<file path="config.mk">
export PLATFORM = asap7
export DESIGN_NAME = lsu_byte_seq_flat
export DESIGN_NICKNAME = d
export VERILOG_FILES = /design/src/rtl/lsu_byte_seq_if.sv /design/src/rtl/lsu_byte_seq.sv /design/src/flat_wrapper.sv
export SDC_FILE = /design/constraint.sdc
export NUM_CORES = 1
export LEC_CHECK = 0
export BUFFER_PORTS_ARGS = -buffer_cell BUFx3_ASAP7_75t_R
export CORE_UTILIZATION = 55
export CORNER = BC
export CTS_CLUSTER_DIAMETER = 40
export CTS_CLUSTER_SIZE = 25
export DETAILED_ROUTE_END_ITERATION = 16
export PLACE_DENSITY = 0.76
export SETUP_SLACK_MARGIN = 15.0
export SLEW_MARGIN = 20
export SYNTH_ARGS = -nofsm -noshare
export SYNTH_HDL_FRONTEND = slang
export SYNTH_SLANG_ARGS = --single-unit
</file>
<file path="constraint.sdc">
# times in ps, capacitances in fF
create_clock -name clk -period 266 [get_ports clk]
set_input_delay 13.3 -clock clk [delete_from_list [all_inputs] [get_ports clk]]
set_output_delay 13.3 -clock clk [all_outputs]
set_load 5 [all_outputs]
</file>
<file path="src/rtl/lsu_byte_seq_if.sv">
// lsu_byte_seq_if: bundles the core request/response handshake and the byte-wide RAM port.
//   slave  : the lsu_byte_seq view. It takes requests and rsp_ready/mem_rdata, and drives the
//            response and the RAM address/data/enable.
//   master : the environment view (core plus RAM), which is the mirror of slave.
interface lsu_byte_seq_if #(
    parameter int XLEN   = 32,
    parameter int ADDR_W = 12
);
    // core request
    logic              req_valid;
    logic              req_ready;
    logic              req_we;
    logic [XLEN-1:0]   req_addr;
    logic [XLEN-1:0]   req_wdata;
    logic [1:0]        req_size;
    logic              req_lu;
    // core response
    logic              rsp_valid;
    logic              rsp_ready;
    logic [XLEN-1:0]   rsp_rdata;
    logic              rsp_err;
    // byte RAM port
    logic              mem_we;
    logic [ADDR_W-1:0] mem_addr;
    logic [7:0]        mem_wdata;
    logic [7:0]        mem_rdata;

    modport slave (
        input  req_valid, req_we, req_addr, req_wdata, req_size, req_lu, rsp_ready, mem_rdata,
        output req_ready, rsp_valid, rsp_rdata, rsp_err, mem_we, mem_addr, mem_wdata
    );

    modport master (
        output req_valid, req_we, req_addr, req_wdata, req_size, req_lu, rsp_ready, mem_rdata,
        input  req_ready, rsp_valid, rsp_rdata, rsp_err, mem_we, mem_addr, mem_wdata
    );
endinterface

</file>
<file path="src/rtl/lsu_byte_seq.sv">
// lsu_byte_seq: load/store sequencer that splits a core request into byte accesses.
// It issues one byte per cycle, little-endian, lowest address first.
// Loads are assembled and then sign- or zero-extended. The result, or a store completion,
// is returned on a valid/ready response.
// Ports:
//   clk  : rising-edge clock
//   rstn : asynchronous active-low reset
//   bus  : lsu_byte_seq_if.slave, which carries the request, the response and the byte RAM port
// Optional feature: defining MISALIGN_TRAP_EN turns a misaligned half or word into an
// error response with no RAM cycles. When it is not defined, misaligned accesses run byte-wise.
module lsu_byte_seq #(
    parameter int XLEN   = 32,
    parameter int ADDR_W = 12
) (
    input  logic          clk,
    input  logic          rstn,
    lsu_byte_seq_if.slave bus
);

    typedef enum logic [1:0] {IDLE, ACCESS, RESP} state_e;

    state_e            state_q;
    logic              req_ready_q;
    logic              rsp_valid_q;
    logic [XLEN-1:0]   rsp_rdata_q;
    logic              rsp_err_q;
    logic              mem_we_q;
    logic [ADDR_W-1:0] mem_addr_q;
    logic [7:0]        mem_wdata_q;

    logic              we_q;
    logic              lu_q;
    logic [1:0]        size_q;
    logic [1:0]        idx_q;      // byte being accessed this cycle
    logic [1:0]        last_q;     // index of the final byte (N-1)
    logic [XLEN-9:0]   wsh_q;      // remaining store bytes, shifted down one byte per access
    logic [31:0]       asm_q;      // load assembly register

    logic              req_err;
    logic              accept;
    logic [31:0]       ld_full;
    logic [XLEN-1:0]   ld_ext;

    assign accept = bus.req_valid && req_ready_q;

    always_comb begin
        req_err = (bus.req_size == 2'b00);
`ifdef MISALIGN_TRAP_EN
        if (bus.req_size == 2'b10 && bus.req_addr[0])
            req_err = 1'b1;
        if (bus.req_size == 2'b11 && bus.req_addr[1:0] != 2'b00)
            req_err = 1'b1;
`endif
    end

    // The final byte is merged straight from mem_rdata, so the response can be
    // registered on the same edge that samples it.
    always_comb begin
        ld_full = asm_q;
        ld_full[{idx_q, 3'b000} +: 8] = bus.mem_rdata;
        ld_ext = '0;
        case (size_q)
            2'b01: begin
                ld_ext      = {XLEN{~lu_q & ld_full[7]}};
                ld_ext[7:0] = ld_full[7:0];
            end
            2'b10: begin
                ld_ext       = {XLEN{~lu_q & ld_full[15]}};
                ld_ext[15:0] = ld_full[15:0];
            end
            default: ld_ext[31:0] = ld_full;
        endcase
    end

    always_ff @(posedge clk or negedge rstn) begin
        if (!rstn) begin
            state_q     <= IDLE;
            req_ready_q <= 1'b0;
            rsp_valid_q <= 1'b0;
            rsp_rdata_q <= '0;
            rsp_err_q   <= 1'b0;
            mem_we_q    <= 1'b0;
            mem_addr_q  <= '0;
            mem_wdata_q <= '0;
            we_q        <= 1'b0;
            lu_q        <= 1'b0;
            size_q      <= 2'b00;
            idx_q       <= 2'd0;
            last_q      <= 2'd0;
            wsh_q       <= '0;
            asm_q       <= '0;
        end else begin
            case (state_q)
                IDLE: begin
                    req_ready_q <= 1'b1;
                    if (accept) begin
                        req_ready_q <= 1'b0;
                        we_q        <= bus.req_we;
                        lu_q        <= bus.req_lu;
                        size_q      <= bus.req_size;
                        idx_q       <= 2'd0;
                        last_q      <= (bus.req_size == 2'b11) ? 2'd3 :
                                       (bus.req_size == 2'b10) ? 2'd1 : 2'd0;
                        if (req_err) begin
                            state_q     <= RESP;
                            rsp_valid_q <= 1'b1;
                            rsp_err_q   <= 1'b1;
                            rsp_rdata_q <= '0;
                        end else begin
                            // Byte 0 goes out on the RAM port in the first ACCESS cycle.
                            state_q    <= ACCESS;
                            mem_we_q   <= bus.req_we;
                            mem_addr_q <= bus.req_addr[ADDR_W-1:0];
                            if (bus.req_we) begin
                                mem_wdata_q <= bus.req_wdata[7:0];
                                wsh_q       <= bus.req_wdata[XLEN-1:8];
                            end
                        end
                    end
                end
                ACCESS: begin
                    if (!we_q)
                        asm_q[{idx_q, 3'b000} +: 8] <= bus.mem_rdata;
                    if (idx_q == last_q) begin
                        state_q     <= RESP;
                        mem_we_q    <= 1'b0;
                        rsp_valid_q <= 1'b1;
                        rsp_err_q   <= 1'b0;
                        rsp_rdata_q <= we_q ? '0 : ld_ext;
                    end else begin
                        idx_q      <= idx_q + 2'd1;
                        mem_addr_q <= mem_addr_q + ADDR_W'(1);   // wraps modulo RAM size
                        if (we_q) begin
                            mem_wdata_q <= wsh_q[7:0];
                            wsh_q       <= wsh_q >> 8;
                        end
                    end
                end
                RESP: begin
                    if (bus.rsp_ready) begin
                        state_q     <= IDLE;
                        rsp_valid_q <= 1'b0;
                        rsp_err_q   <= 1'b0;
                        rsp_rdata_q <= '0;
                        req_ready_q <= 1'b1;
                    end
                end
                default: state_q <= IDLE;
            endcase
        end
    end

    // Only the low ADDR_W address bits reach the RAM.
    logic unused_addr;
    assign unused_addr = ^bus.req_addr[XLEN-1:ADDR_W];

    assign bus.req_ready = req_ready_q;
    assign bus.rsp_valid = rsp_valid_q;
    assign bus.rsp_rdata = rsp_rdata_q;
    assign bus.rsp_err   = rsp_err_q;
    assign bus.mem_we    = mem_we_q;
    assign bus.mem_addr  = mem_addr_q;
    assign bus.mem_wdata = mem_wdata_q;

endmodule

</file>
<file path="src/flat_wrapper.sv">
// flat-port wrapper written by rule: the top's interface ports become plain ports
module lsu_byte_seq_flat 
#(
    parameter int XLEN   = 32,
    parameter int ADDR_W = 12
)
  (clk, rstn, bus_req_valid, bus_req_we, bus_req_addr, bus_req_wdata, bus_req_size, bus_req_lu, bus_rsp_ready, bus_mem_rdata, bus_req_ready, bus_rsp_valid, bus_rsp_rdata, bus_rsp_err, bus_mem_we, bus_mem_addr, bus_mem_wdata);
  lsu_byte_seq_if #(.XLEN(XLEN), .ADDR_W(ADDR_W)) bus_i ();
  input  logic clk;
  input  logic rstn;
  input wire logic [$bits(bus_i.req_valid)-1:0] bus_req_valid;
  input wire logic [$bits(bus_i.req_we)-1:0] bus_req_we;
  input wire logic [$bits(bus_i.req_addr)-1:0] bus_req_addr;
  input wire logic [$bits(bus_i.req_wdata)-1:0] bus_req_wdata;
  input wire logic [$bits(bus_i.req_size)-1:0] bus_req_size;
  input wire logic [$bits(bus_i.req_lu)-1:0] bus_req_lu;
  input wire logic [$bits(bus_i.rsp_ready)-1:0] bus_rsp_ready;
  input wire logic [$bits(bus_i.mem_rdata)-1:0] bus_mem_rdata;
  output wire logic [$bits(bus_i.req_ready)-1:0] bus_req_ready;
  output wire logic [$bits(bus_i.rsp_valid)-1:0] bus_rsp_valid;
  output wire logic [$bits(bus_i.rsp_rdata)-1:0] bus_rsp_rdata;
  output wire logic [$bits(bus_i.rsp_err)-1:0] bus_rsp_err;
  output wire logic [$bits(bus_i.mem_we)-1:0] bus_mem_we;
  output wire logic [$bits(bus_i.mem_addr)-1:0] bus_mem_addr;
  output wire logic [$bits(bus_i.mem_wdata)-1:0] bus_mem_wdata;
  assign bus_i.req_valid = bus_req_valid;
  assign bus_i.req_we = bus_req_we;
  assign bus_i.req_addr = bus_req_addr;
  assign bus_i.req_wdata = bus_req_wdata;
  assign bus_i.req_size = bus_req_size;
  assign bus_i.req_lu = bus_req_lu;
  assign bus_i.rsp_ready = bus_rsp_ready;
  assign bus_i.mem_rdata = bus_mem_rdata;
  assign bus_req_ready = bus_i.req_ready;
  assign bus_rsp_valid = bus_i.rsp_valid;
  assign bus_rsp_rdata = bus_i.rsp_rdata;
  assign bus_rsp_err = bus_i.rsp_err;
  assign bus_mem_we = bus_i.mem_we;
  assign bus_mem_addr = bus_i.mem_addr;
  assign bus_mem_wdata = bus_i.mem_wdata;
  lsu_byte_seq #(.XLEN(XLEN), .ADDR_W(ADDR_W)) u_core (.clk(clk), .rstn(rstn), .bus(bus_i));
endmodule
</file>
==> qor.csv, run 1 <==
metric,value,unit
status,finished clean,
I/O pin total,136,
Filler cells,814,
clk_skew,3.42,ps
largest family of logic cells by synthesized area,compound AO/OA/AOI/OAI gates,
Area Overhead vs Synth,36.0,%
Num CTS Buffers,17,
largest net degree at the start of global routing,48,
port buffer count,115,
WL/cell,1.88,um
initial core utilization,0.560,
worst hold margin,1.68,ps
Multi-input gate area,42.1,um^2
Setup CP Type,flip-flop to flip-flop,
fin crit period,253,ps
post-synthesis compound-gate area fraction,0.282,
first-pass GRT wire length,3490,um
Die Y,15.1,um
DP HPWL,1420,um
"Clk pin slew, worst setup/hold paths",10,ps
initial drt markers,179,
Setup-failing EPs final,0,
drt pass-1 iters,4,
DR vias,7796,
Critical Path End Type,flip-flop,
HP Start,bus_req_addr[6],
CP Data Required Time,312,ps
reg-to-reg critical path startpoint,u_core.state_q[1],
cell area after synthesis,94.8,um^2
number of diodes,0,
Static Leak,0.0655,uW
critical path arrival,300,ps
Final TNS setup,0,ps
R2R Setup Slk,13,ps
Hold Path Cell Cnt,6,
CTS root buffer,BUFx4,
overall routed net length,2170,um
Avg Vias per Cell,6.76,
vias in the first global route,7259,
unrepaired setup endpoints after global routing,true,
total global routing overflow,0,
routability cong.,0.585,
die area,229,um^2
most frequent cells in the layout,"BUFx2, BUFx3, DFFASRHQNx1, TIEHIx1, INVx1",
Clock Latency Late Sink,61,ps
maximum vdd drop,12.1,mV
Hold WC Path Type,primary input to flip-flop,
Max Fclk,3950,MHz
r2r endpoint,u_core.bus.mem_addr[5],
Core ar.,169,um^2
share of layout cells above drive strength 1,0.424,
Yosys reg bits,121,
"Endpoint, Worst Hold",u_core.bus.mem_addr[6],
Die W,15.1,um
Mapped Cells,652,
Worst R2R Path Depth,8,
post-synthesis simple-gate area fraction,0.153,
crit-path cells,BUFx3 -> NAND2x2 -> BUFx4 -> OR2x2 -> OAI21x1 -> BUFx2 -> AOI22x1 -> BUFx2,
synthesized-area fraction occupied by adder cells,0,
CP Max Fanout,39,
Most common cell on crit path,BUFx2,
xor and xnor area share after synthesis,0.00538,
Top Family by Delay on Critical Path,buffers and inverters,
critical path's slowest cell,DFFASRHQNx1,
H-tree Lvls,4,
final hold vios,0,
Total Routing Usage GR,0.116,
ANT nets after route,0,
Setup crit start kind,flip-flop,
CTS sink cnt,121,
worst-margin pin slew,161,ps
MaxCap Viol Count,0,
Core Rows,48,
"Distinct cells, synth",33,
worst rel slew slack,0.497,
"commonest non-fill, non-tap cell in the layout",BUFx2,
yosys warns,1,
sequential area share after synthesis,0.484,
post-CTS setup buffers,0,
"slowest stage delay, CP",59,ps
Final nets,1125,
Slew Limit Fails,0,
CTS tree,done,
post-route clock period utilization,0.952,
PwrDens,38600,nW/um^2
Storage cell area,45.9,um^2
syn_area_per_cell,0.145,um^2
WP buf/inv,4,
DRC viols,0,
CTS max path bufs,2,
## final cells by class
cell class,count,area share
clock inverter,3,0.00203
sequential,121,0.356
inverter,82,0.0279
multi-input combinational,406,0.326
timing repair buffer,296,0.184
tap,96,0.0217
clock buffer,28,0.0409
tie,121,0.0410
## state kept, by name, summed over array words and instances, names as in the netlist
| name | flops |
|---|---|
| u_core.wsh_q | 24 |
| u_core.size_q | 2 |
| u_core.bus.rsp_err | 1 |
| u_core.asm_q | 32 |
| u_core.lu_q | 1 |
| u_core.idx_q | 2 |
| u_core.bus.rsp_rdata | 32 |
| u_core.bus.mem_addr | 12 |
| u_core.last_q | 1 |
| u_core.bus.req_ready | 1 |
| u_core.state_q | 2 |
| u_core.bus.mem_wdata | 8 |
| u_core.bus.rsp_valid | 1 |
| u_core.bus.mem_we | 1 |
| u_core.we_q | 1 |
## power by group
group          internal, uW  switching, uW  total (uW)
clock network           551            279         830
logic                  1210           1430        2640
registers              1220            289        1510
## layer usage
| layer | up-vias | wire length (um) | GRT usage |
|---|---|---|---|
| M7 | - | 0 | 0 |
| M6 | 0 | 0 | 0 |
| M5 | 0 | 72 | 0.0272 |
| M4 | 95 | 244 | 0.0327 |
| M3 | 580 | 1100 | 0.240 |
| M2 | 4236 | 745 | 0.269 |
| M1 | 2885 | - | - |
## worst max path at each step
stage | startpoint | end | slack, ps | cells after the start
final | u_core.state_q[1] | u_core.bus.mem_addr[5] | 13 | 8
after global routing | u_core.state_q[0] | u_core.bus.mem_addr[5] | 9 | 8
after CTS | u_core.state_q[1] | u_core.bus.rsp_rdata[15] | 18 | 6
after detailed placement | u_core.state_q[1] | u_core.bus.rsp_rdata[15] | 22 | 6
after global placement | u_core.state_q[1] | u_core.wsh_q[8] | 26 | 5
after floorplan | u_core.idx_q[1] | u_core.bus.mem_wdata[2] | 45 | 7
## worst register-to-register path, stage delays in order (launching register included)
cell	delay, ps
DFFASRHQNx1	59
BUFx3	26
NAND2x2	15
BUFx4	41
OR2x2	48
OAI21x1	9
BUFx2	16
AOI22x1	10
BUFx2	16
## cells by family (layout without fill, tap and decap cells)
logic type      Yosys count  count (layout)
compound gates          240             241
buf+inv                 125             409
flops                   121             121
simple gates            162             162
other cells               1             121
xor+xnor                  3               3
## what timing repair did
action | in CTS | in global routing
resized for setup | 0 | 2
hold buffers | 155 | 6
endpoints found under the hold margin | 153 | 7
endpoints found under the setup margin | 0 | 36
## metrics by stage
step | setup WS (ps) | utilization | cells | total power, uW | instance area (um^2)
floorplan | 44.8 | - | 772 | 3540 | 100
global placement | 26.2 | 0.658 | 960 | 3960 | 111
detailed placement | 22.5 | 0.658 | 960 | 4000 | 111
CTS | 18.5 | 0.757 | 1146 | 4950 | 128
global route | 9.49 | 0.762 | 1153 | 5130 | 129
finish | 12.7 | 0.762 | 1153 | 4980 | 129
## synth_stat cells
cell,number,area share
DFFASRHQNx1,121,0.48
INVx1,81,0.037
NAND2x1,81,0.075
OA21x2,57,0.061
AOI21x1,48,0.059
AO21x1,47,0.043
OA211x2,41,0.050
BUFx2,35,0.027
AND3x1,33,0.030
AOI22x1,18,0.028
OAI21x1,17,0.021
NOR2x1,13,0.012
OR3x1,12,0.011
OR2x2,8,0.0074
AND2x2,6,0.0055
BUFx6f,6,0.0092
AO32x1,4,0.0049
OR4x1,3,0.0032
AO22x1,2,0.0028
AOI211x1,2,0.0037
BUFx3,2,0.0018
OAI22x1,2,0.0031
OR5x1,2,0.0025
XNOR2x1,2,0.0037
AND4x1,1,0.0011
AO211x2,1,0.0025
INVx2,1,0.00062
NAND2x2,1,0.0015
NAND3x1,1,0.0017
NOR3x1,1,0.0017
OA222x2,1,0.0018
TIEHIx1,1,0.00046
XNOR2x2,1,0.0017
Power figures use the tool's default switching activity.
==> inputs of run 2 (changes only) <==
- CORE_MARGIN: unset -> 1
- CORE_UTILIZATION: 55 -> 57
- PLACE_DENSITY: 0.76 -> 0.78
==> run 2 against run 1 <==
  * The flow now finishes with violations (hold timing)
  * Register-to-register slack better by 13 ps
  * Global-route usage is 0.29 points higher
  * Via count is 1.8% lower
  * Fmax is 5.3% higher
  * Clock-buffer cell count stayed put
  * Setup slack better by 13 ps
  * Non-clock buffer count is 11 lower
  * Clock skew is 0.28 ps lower
  * Die area is 3.0% lower
  * Flip-flop and latch count stayed put
  * Final area is 0.68% lower
  * Combinational power is 2% lower
  * Critical path type unchanged
==> qor.csv, run 2 (same netlist as run 1, synthesis figures left out) <==
metric,value,unit,change
fin cells,1139,,"was 1,153"
Setup-failing EPs final,0,,unchanged
WL/cell,1.89,um,was 1.88 um
post-route clock period utilization,0.904,,was 0.952
M3 wire length,1100,um,about the same
Clock Latency Late Sink,61,ps,about the same
Final TNS setup,0,ps,unchanged
overall routed net length,2150,um,was 2170 um
"Clk pin slew, worst setup/hold paths",11,ps,was 10 ps
Final nets,1113,,"was 1,125"
most frequent cells in the layout,"BUFx2, BUFx3, DFFASRHQNx1, TIEHIx1",,"was BUFx2, BUFx3, DFFASRHQNx1, TIEHIx1, INVx1"
port buffer count,115,,unchanged
pre-CTS setup slack,26.5,ps,was 22.5 ps
number of diodes,0,,unchanged
CTS tree,done,,unchanged
DRC viols,0,,unchanged
first-pass GRT wire length,3490,um,unchanged
"commonest non-fill, non-tap cell in the layout",BUFx2,,unchanged
fin crit period,241,ps,was 253 ps
drt pass-1 iters,4,,unchanged
Critical Path End Type,flip-flop,,unchanged
dpl cells,956,,was 960
Total Routing Usage GR,0.119,,was 0.116
status,finished with violations,,was finished clean
M2 wire length,704,um,was 745 um
critical path arrival,285,ps,was 300 ps
Hold WC Path Type,primary input to async pin,,was primary input to flip-flop
DR WL M4,259,um,was 244 um
CTS sink cnt,121,,unchanged
Die W,14.9,um,was 15.1 um
Slew Limit Fails,0,,unchanged
H-tree Lvls,4,,unchanged
die area,222,um^2,was 229 um^2
worst rel slew slack,0.613,,was 0.497
initial drt markers,193,,was 179
worst-margin pin slew,124,ps,was 161 ps
Setup CP Type,flip-flop to flip-flop,,unchanged
Die Y,14.9,um,was 15.1 um
I/O pin total,136,,unchanged
initial core utilization,0.581,,was 0.560
ANT nets after route,0,,unchanged
Area Overhead vs Synth,35.1,%,was 36.0%
DP HPWL,1390,um,was 1420 um
MaxCap Viol Count,0,,unchanged
Final Total Pwr,4950,uW,was 4980 uW
CP Data Required Time,310,ps,was 312 ps
failing checks,hold timing,,
PwrDens,38700,nW/um^2,"was 38,600 nW/um^2"
final hold vios,1,,was 0
setup ws final,25.4,ps,was 12.7 ps
total global routing overflow,0,,unchanged
worst hold margin,-0.319,ps,was 1.68 ps
unrepaired setup endpoints after global routing,false,,was true
Max Fclk,4160,MHz,was 3950 MHz
Num CTS Buffers,17,,unchanged
CTS root buffer,BUFx4,,unchanged
Worst R2R Path Depth,5,,was 8
CTS max path bufs,2,,unchanged
vias in the first global route,7161,,"was 7,259"
share of layout cells above drive strength 1,0.418,,was 0.424
largest net degree at the start of global routing,44,,was 48
DR vias,7659,,"was 7,796"
Core Rows,47,,was 48
clk_skew,3.14,ps,was 3.42 ps
maximum vdd drop,9.97,mV,was 12.1 mV
Avg Vias per Cell,6.72,,was 6.76
Static Leak,0.0651,uW,was 0.0655 uW
CP Max Fanout,32,,was 39
Core ar.,163,um^2,was 169 um^2
Setup crit start kind,flip-flop,,unchanged
routability cong.,0.570,,was 0.585
==> run 2: changes by cell type in the layout (fill, tap and decap cells not counted), sizes merged <==
cell	change
OA222	-1
BUF	-11
==> run 2: layout make-up <==
| class | instances | area (um^2) |
|---|---|---|
| clock inverter | 3 | 0.248 |
| tie | 121 | 5.29 |
| clock buffer | 28 | 5.34 |
| tap | 94 | 2.74 |
| timing repair buffer | 285 | 23.1 |
| multi-input combinational | 405 | 41.9 |
| fill | 723 | 35.0 |
| sequential | 121 | 45.9 |
| inverter | 82 | 3.62 |
==> run 2: routing by layer <==
layer,vias to the layer above,share of wire,GRT usage
M1,2856,-,-
M2,4100,0.33,0.270
M3,608,0.51,0.242
M4,95,0.12,0.0344
M5,0,0.039,0.0376
M6,0,0,0
M7,-,0,0
==> run 2: critical path, stage by stage, from the launching register on <==
cell,delay (ps)
DFFASRHQNx1,59
INVx1,34
AOI211x1,18
OA222x2,50
OA211x2,45
AOI21x1,10
==> run 2: repair_timing <==
item,in CTS,in global routing
setup endpoints to repair,0,32
setup buffers,0,2
hold endpoints to repair,143,4
gates resized for setup,0,2
hold buffers,146,4
==> run 2: power breakdown <==
group / total [uW] / internal (uW) / switching [uW] / leakage (uW)
clock: 842 / 559 / 283 / 0.00519
sequential: 1510 / 1220 / 284 / 0.0143
combinational: 2600 / 1190 / 1420 / 0.0456
total: 4950 / 2970 / 1990 / 0.0651
==> run 2: worst paths after layout <==
kind	start	endpoint	slack (ps)
min	rstn	u_core.asm_q[22]	-0.3
max in group asynchronous	rstn	u_core.asm_q[24]	210
max	u_core.state_q[1]	u_core.bus.mem_wdata[6]	25
min in group clk	bus_mem_rdata[6]	u_core.asm_q[30]	0.3
max reg2reg	u_core.state_q[1]	u_core.bus.mem_wdata[6]	25
min reg2reg	u_core.bus.rsp_rdata[21]	u_core.bus.rsp_rdata[21]	39
==> run 2: through the flow <==
step / utilization / area [um^2]
6_report: 0.785 / 128
5_1_grt: 0.785 / 128
4_1_cts: 0.781 / 127
3_5_place_dp: 0.682 / 111
3_3_place_gp: 0.682 / 111
2_1_floorplan: - / 100
==> inputs of run 3 (changes only) <==
- ABC_AREA: unset -> 1
- CORE_UTILIZATION: 57 -> 58
- PLACE_DENSITY: 0.78 -> 0.79
==> run 3 against run 2 <==
  * The run now ends clean
  * Synthesized cell count increased by 23%
  * Combinational power decreased by 6%
  * Clock-buffer cell count down 2
  * Die area increased by 7.2%
==> qor.csv, run 3 <==
metric,value,unit,change
status,finished clean,,was finished with violations
DR vias,8163,,"was 7,659"
maximum vdd drop,12.7,mV,was 9.97 mV
top cell type's share of synthesized area,0.439,,was 0.484
Max Fclk,4150,MHz,was 4160 MHz
Worst R2R Path Depth,7,,was 5
clk_skew,3.34,ps,was 3.14 ps
final core occ,0.779,,was 0.785
Area Overhead vs Synth,32.1,%,was 35.1%
Hold Path Cell Cnt,6,,
Final TNS setup,0,ps,unchanged
share of layout cells above drive strength 1,0.313,,was 0.418
"commonest non-fill, non-tap cell in the layout",BUFx2,,unchanged
"Clk pin slew, worst setup/hold paths",11,ps,about the same
Top Family by Delay on Critical Path,buffers and inverters,,was compound AO/OA/AOI/OAI gates
CP Depth,7,,was 5
"slowest stage delay, CP",56,ps,was 59 ps
Core ar.,177,um^2,was 163 um^2
Yosys reg bits,121,,unchanged
initial drt markers,228,,was 193
number of diodes,0,,unchanged
pre-CTS setup slack,26.0,ps,was 26.5 ps
routability cong.,0.557,,was 0.570
Setup-failing EPs final,0,,unchanged
final hold vios,0,,was 1
CTS max path bufs,2,,unchanged
vias in the first global route,7792,,"was 7,161"
unrepaired setup endpoints after global routing,false,,unchanged
CTS sink cnt,121,,unchanged
ANT nets after route,0,,unchanged
PwrDens,31700,nW/um^2,"was 38,700 nW/um^2"
DP HPWL,1400,um,was 1390 um
Total Routing Usage GR,0.115,,was 0.119
yosys warns,1,,unchanged
Core Rows,49,,was 47
worst-margin pin slew,157,ps,was 124 ps
post-route clock period utilization,0.907,,was 0.904
most frequent cells in the layout,"BUFx2, INVx1, BUFx3, DFFASRHQNx1, TIEHIx1",,"was BUFx2, BUFx3, DFFASRHQNx1, TIEHIx1"
Synth Flop Type,DFFASRHQNx1,,unchanged
WP buf/inv,3,,was 1
initial core utilization,0.590,,was 0.581
CP Max Fanout,57,,was 32
Hold WC Path Type,primary input to flip-flop,,was primary input to async pin
Synth top cells by count,"INVx1, DFFASRHQNx1, OAI21x1, AO21x1, NAND2x1",,"was DFFASRHQNx1, INVx1, NAND2x1, OA21x2, AOI21x1"
Mapped Cells,804,,was 652
DRC viols,0,,unchanged
critical path's slowest cell,DFFASRHQNx1,,unchanged
I/O pin total,136,,unchanged
cell area after synthesis,104,um^2,was 94.8 um^2
port buffer count,115,,unchanged
MaxCap Viol Count,0,,unchanged
Clock Latency Late Sink,62,ps,was 61 ps
CTS tree,done,,unchanged
Die W,15.4,um,was 14.9 um
overall routed net length,2210,um,was 2150 um
Die Y,15.4,um,was 14.9 um
setup ws final,24.8,ps,was 25.4 ps
Avg Vias per Cell,6.24,,was 6.72
Critical Path End Type,flip-flop,,unchanged
fin crit period,241,ps,about the same
WL/cell,1.69,um,was 1.89 um
total global routing overflow,0,,unchanged
largest net degree at the start of global routing,58,,was 44
syn_area_per_cell,0.130,um^2,was 0.145 um^2
die area,238,um^2,was 222 um^2
drt pass-1 iters,4,,unchanged
Yosys top cell by area,DFFASRHQNx1,,unchanged
first-pass GRT wire length,3640,um,was 3490 um
crit-path cells,INVx2 -> NOR2x2 -> BUFx3 -> NOR2x1 -> BUFx2 -> AO21x1 -> OAI21x1,,was INVx1 -> AOI211x1 -> OA222x2 -> OA211x2 -> AOI21x1
CP Data Required Time,311,ps,was 310 ps
Num CTS Buffers,17,,unchanged
Slew Limit Fails,0,,unchanged
Final nets,1278,,"was 1,113"
leading post-synthesis cells by cell area,"DFFASRHQNx1, OAI21x1, AO21x1",,"was DFFASRHQNx1, NAND2x1, OA21x2"
Synth async-reset ratio,1.00,,unchanged
Static Leak,0.0719,uW,was 0.0651 uW
H-tree Lvls,4,,unchanged
CTS root buffer,BUFx4,,unchanged
critical path arrival,286,ps,was 285 ps
Setup CP Type,flip-flop to flip-flop,,unchanged
sequential area share after synthesis,0.439,,was 0.484
"Distinct cells, synth",28,,was 33
Setup crit start kind,flip-flop,,unchanged
worst rel slew slack,0.510,,was 0.613
most numerous cell in the Yosys netlist,INVx1,,was DFFASRHQNx1
run 3: cell types whose count changed in the layout (fill, tap and decap cells not counted), sizes merged, moves of 40 or more:
cell	change
OAI21	+98
INV	+71
NOR2	+69
OA21	-55
AO21	+52
OA211	-40
run 3: worst reg2reg max path, stage delays in order, from the launching register on:
cell,delay (ps)
DFFASRHQNx1,56
INVx2,17
NOR2x2,13
BUFx3,53
NOR2x1,39
BUFx2,18
AO21x1,18
OAI21x1,9
run 3: layout make-up:
cell class,instances,area (um^2)
Multi-Input combinational cell,490,48.2
Sequential cell,121,45.9
Fill cell,781,39.1
Timing Repair Buffer,296,24.0
Inverter,151,6.77
Tie cell,121,5.29
Clock buffer,26,4.65
Tap cell,98,2.86
Clock inverter,5,0.408
run 3: final timing paths:
kind | from | to | slack [ps]
hold / removal | bus_req_addr[10] | u_core.bus.mem_addr[10] | 1
setup / recovery | u_core.state_q[1] | u_core.wsh_q[9] | 25
max in group asynchronous | rstn | u_core.wsh_q[15] | 196
hold reg to reg | u_core.bus.rsp_err | u_core.bus.rsp_err | 39
min in group asynchronous | rstn | u_core.bus.rsp_rdata[30] | 3
setup reg to reg | u_core.state_q[1] | u_core.wsh_q[9] | 25
run 3: layer usage:
layer	track usage	wire length [um]	part of all wire
M7	0	0	0
M6	0	0	0
M5	0.0329	67	0.030
M4	0.0326	236	0.11
M3	0.248	1170	0.53
M2	0.248	730	0.33
run 3: kinds of logic (layout without fill, tap and decap cells):
kind of cell           after synthesis  in the layout  share of synthesized area
flip-flops                         121            121                      0.439
AO/OA/AOI/OAI                      238            238                      0.238
AND/OR/NAND/NOR                    245            245                      0.212
buffers and inverters              192            478                     0.0995
XOR/XNOR                             7              7                     0.0109
other                                1            121                   0.000419
run 3: report_power, final:
group,internal (uW),switching (uW),total (uW)
Combinational,933,1520,2450
Sequential,1000,161,1160
Clock,484,284,768
Total,2420,1970,4380
run 3: timing repair:
item / in CTS / in global routing
gates resized for setup: 0 / 1
endpoints found under the setup margin: 0 / 18
hold buffers: 161 / 0
endpoints found under the hold margin: 120 / 0
setup buffers: 0 / 1
run 3: metrics by stage:
stage	hold WS [ps]	cell area (um^2)	std cells	power [uW]
2_1_floorplan	-3.60	110	924	3110
3_3_place_gp	27.6	121	1115	3430
3_5_place_dp	27.7	121	1115	3450
4_1_cts	0.00782	138	1307	4360
5_1_grt	0.483	138	1308	4530
6_report	1.25	138	1308	4380
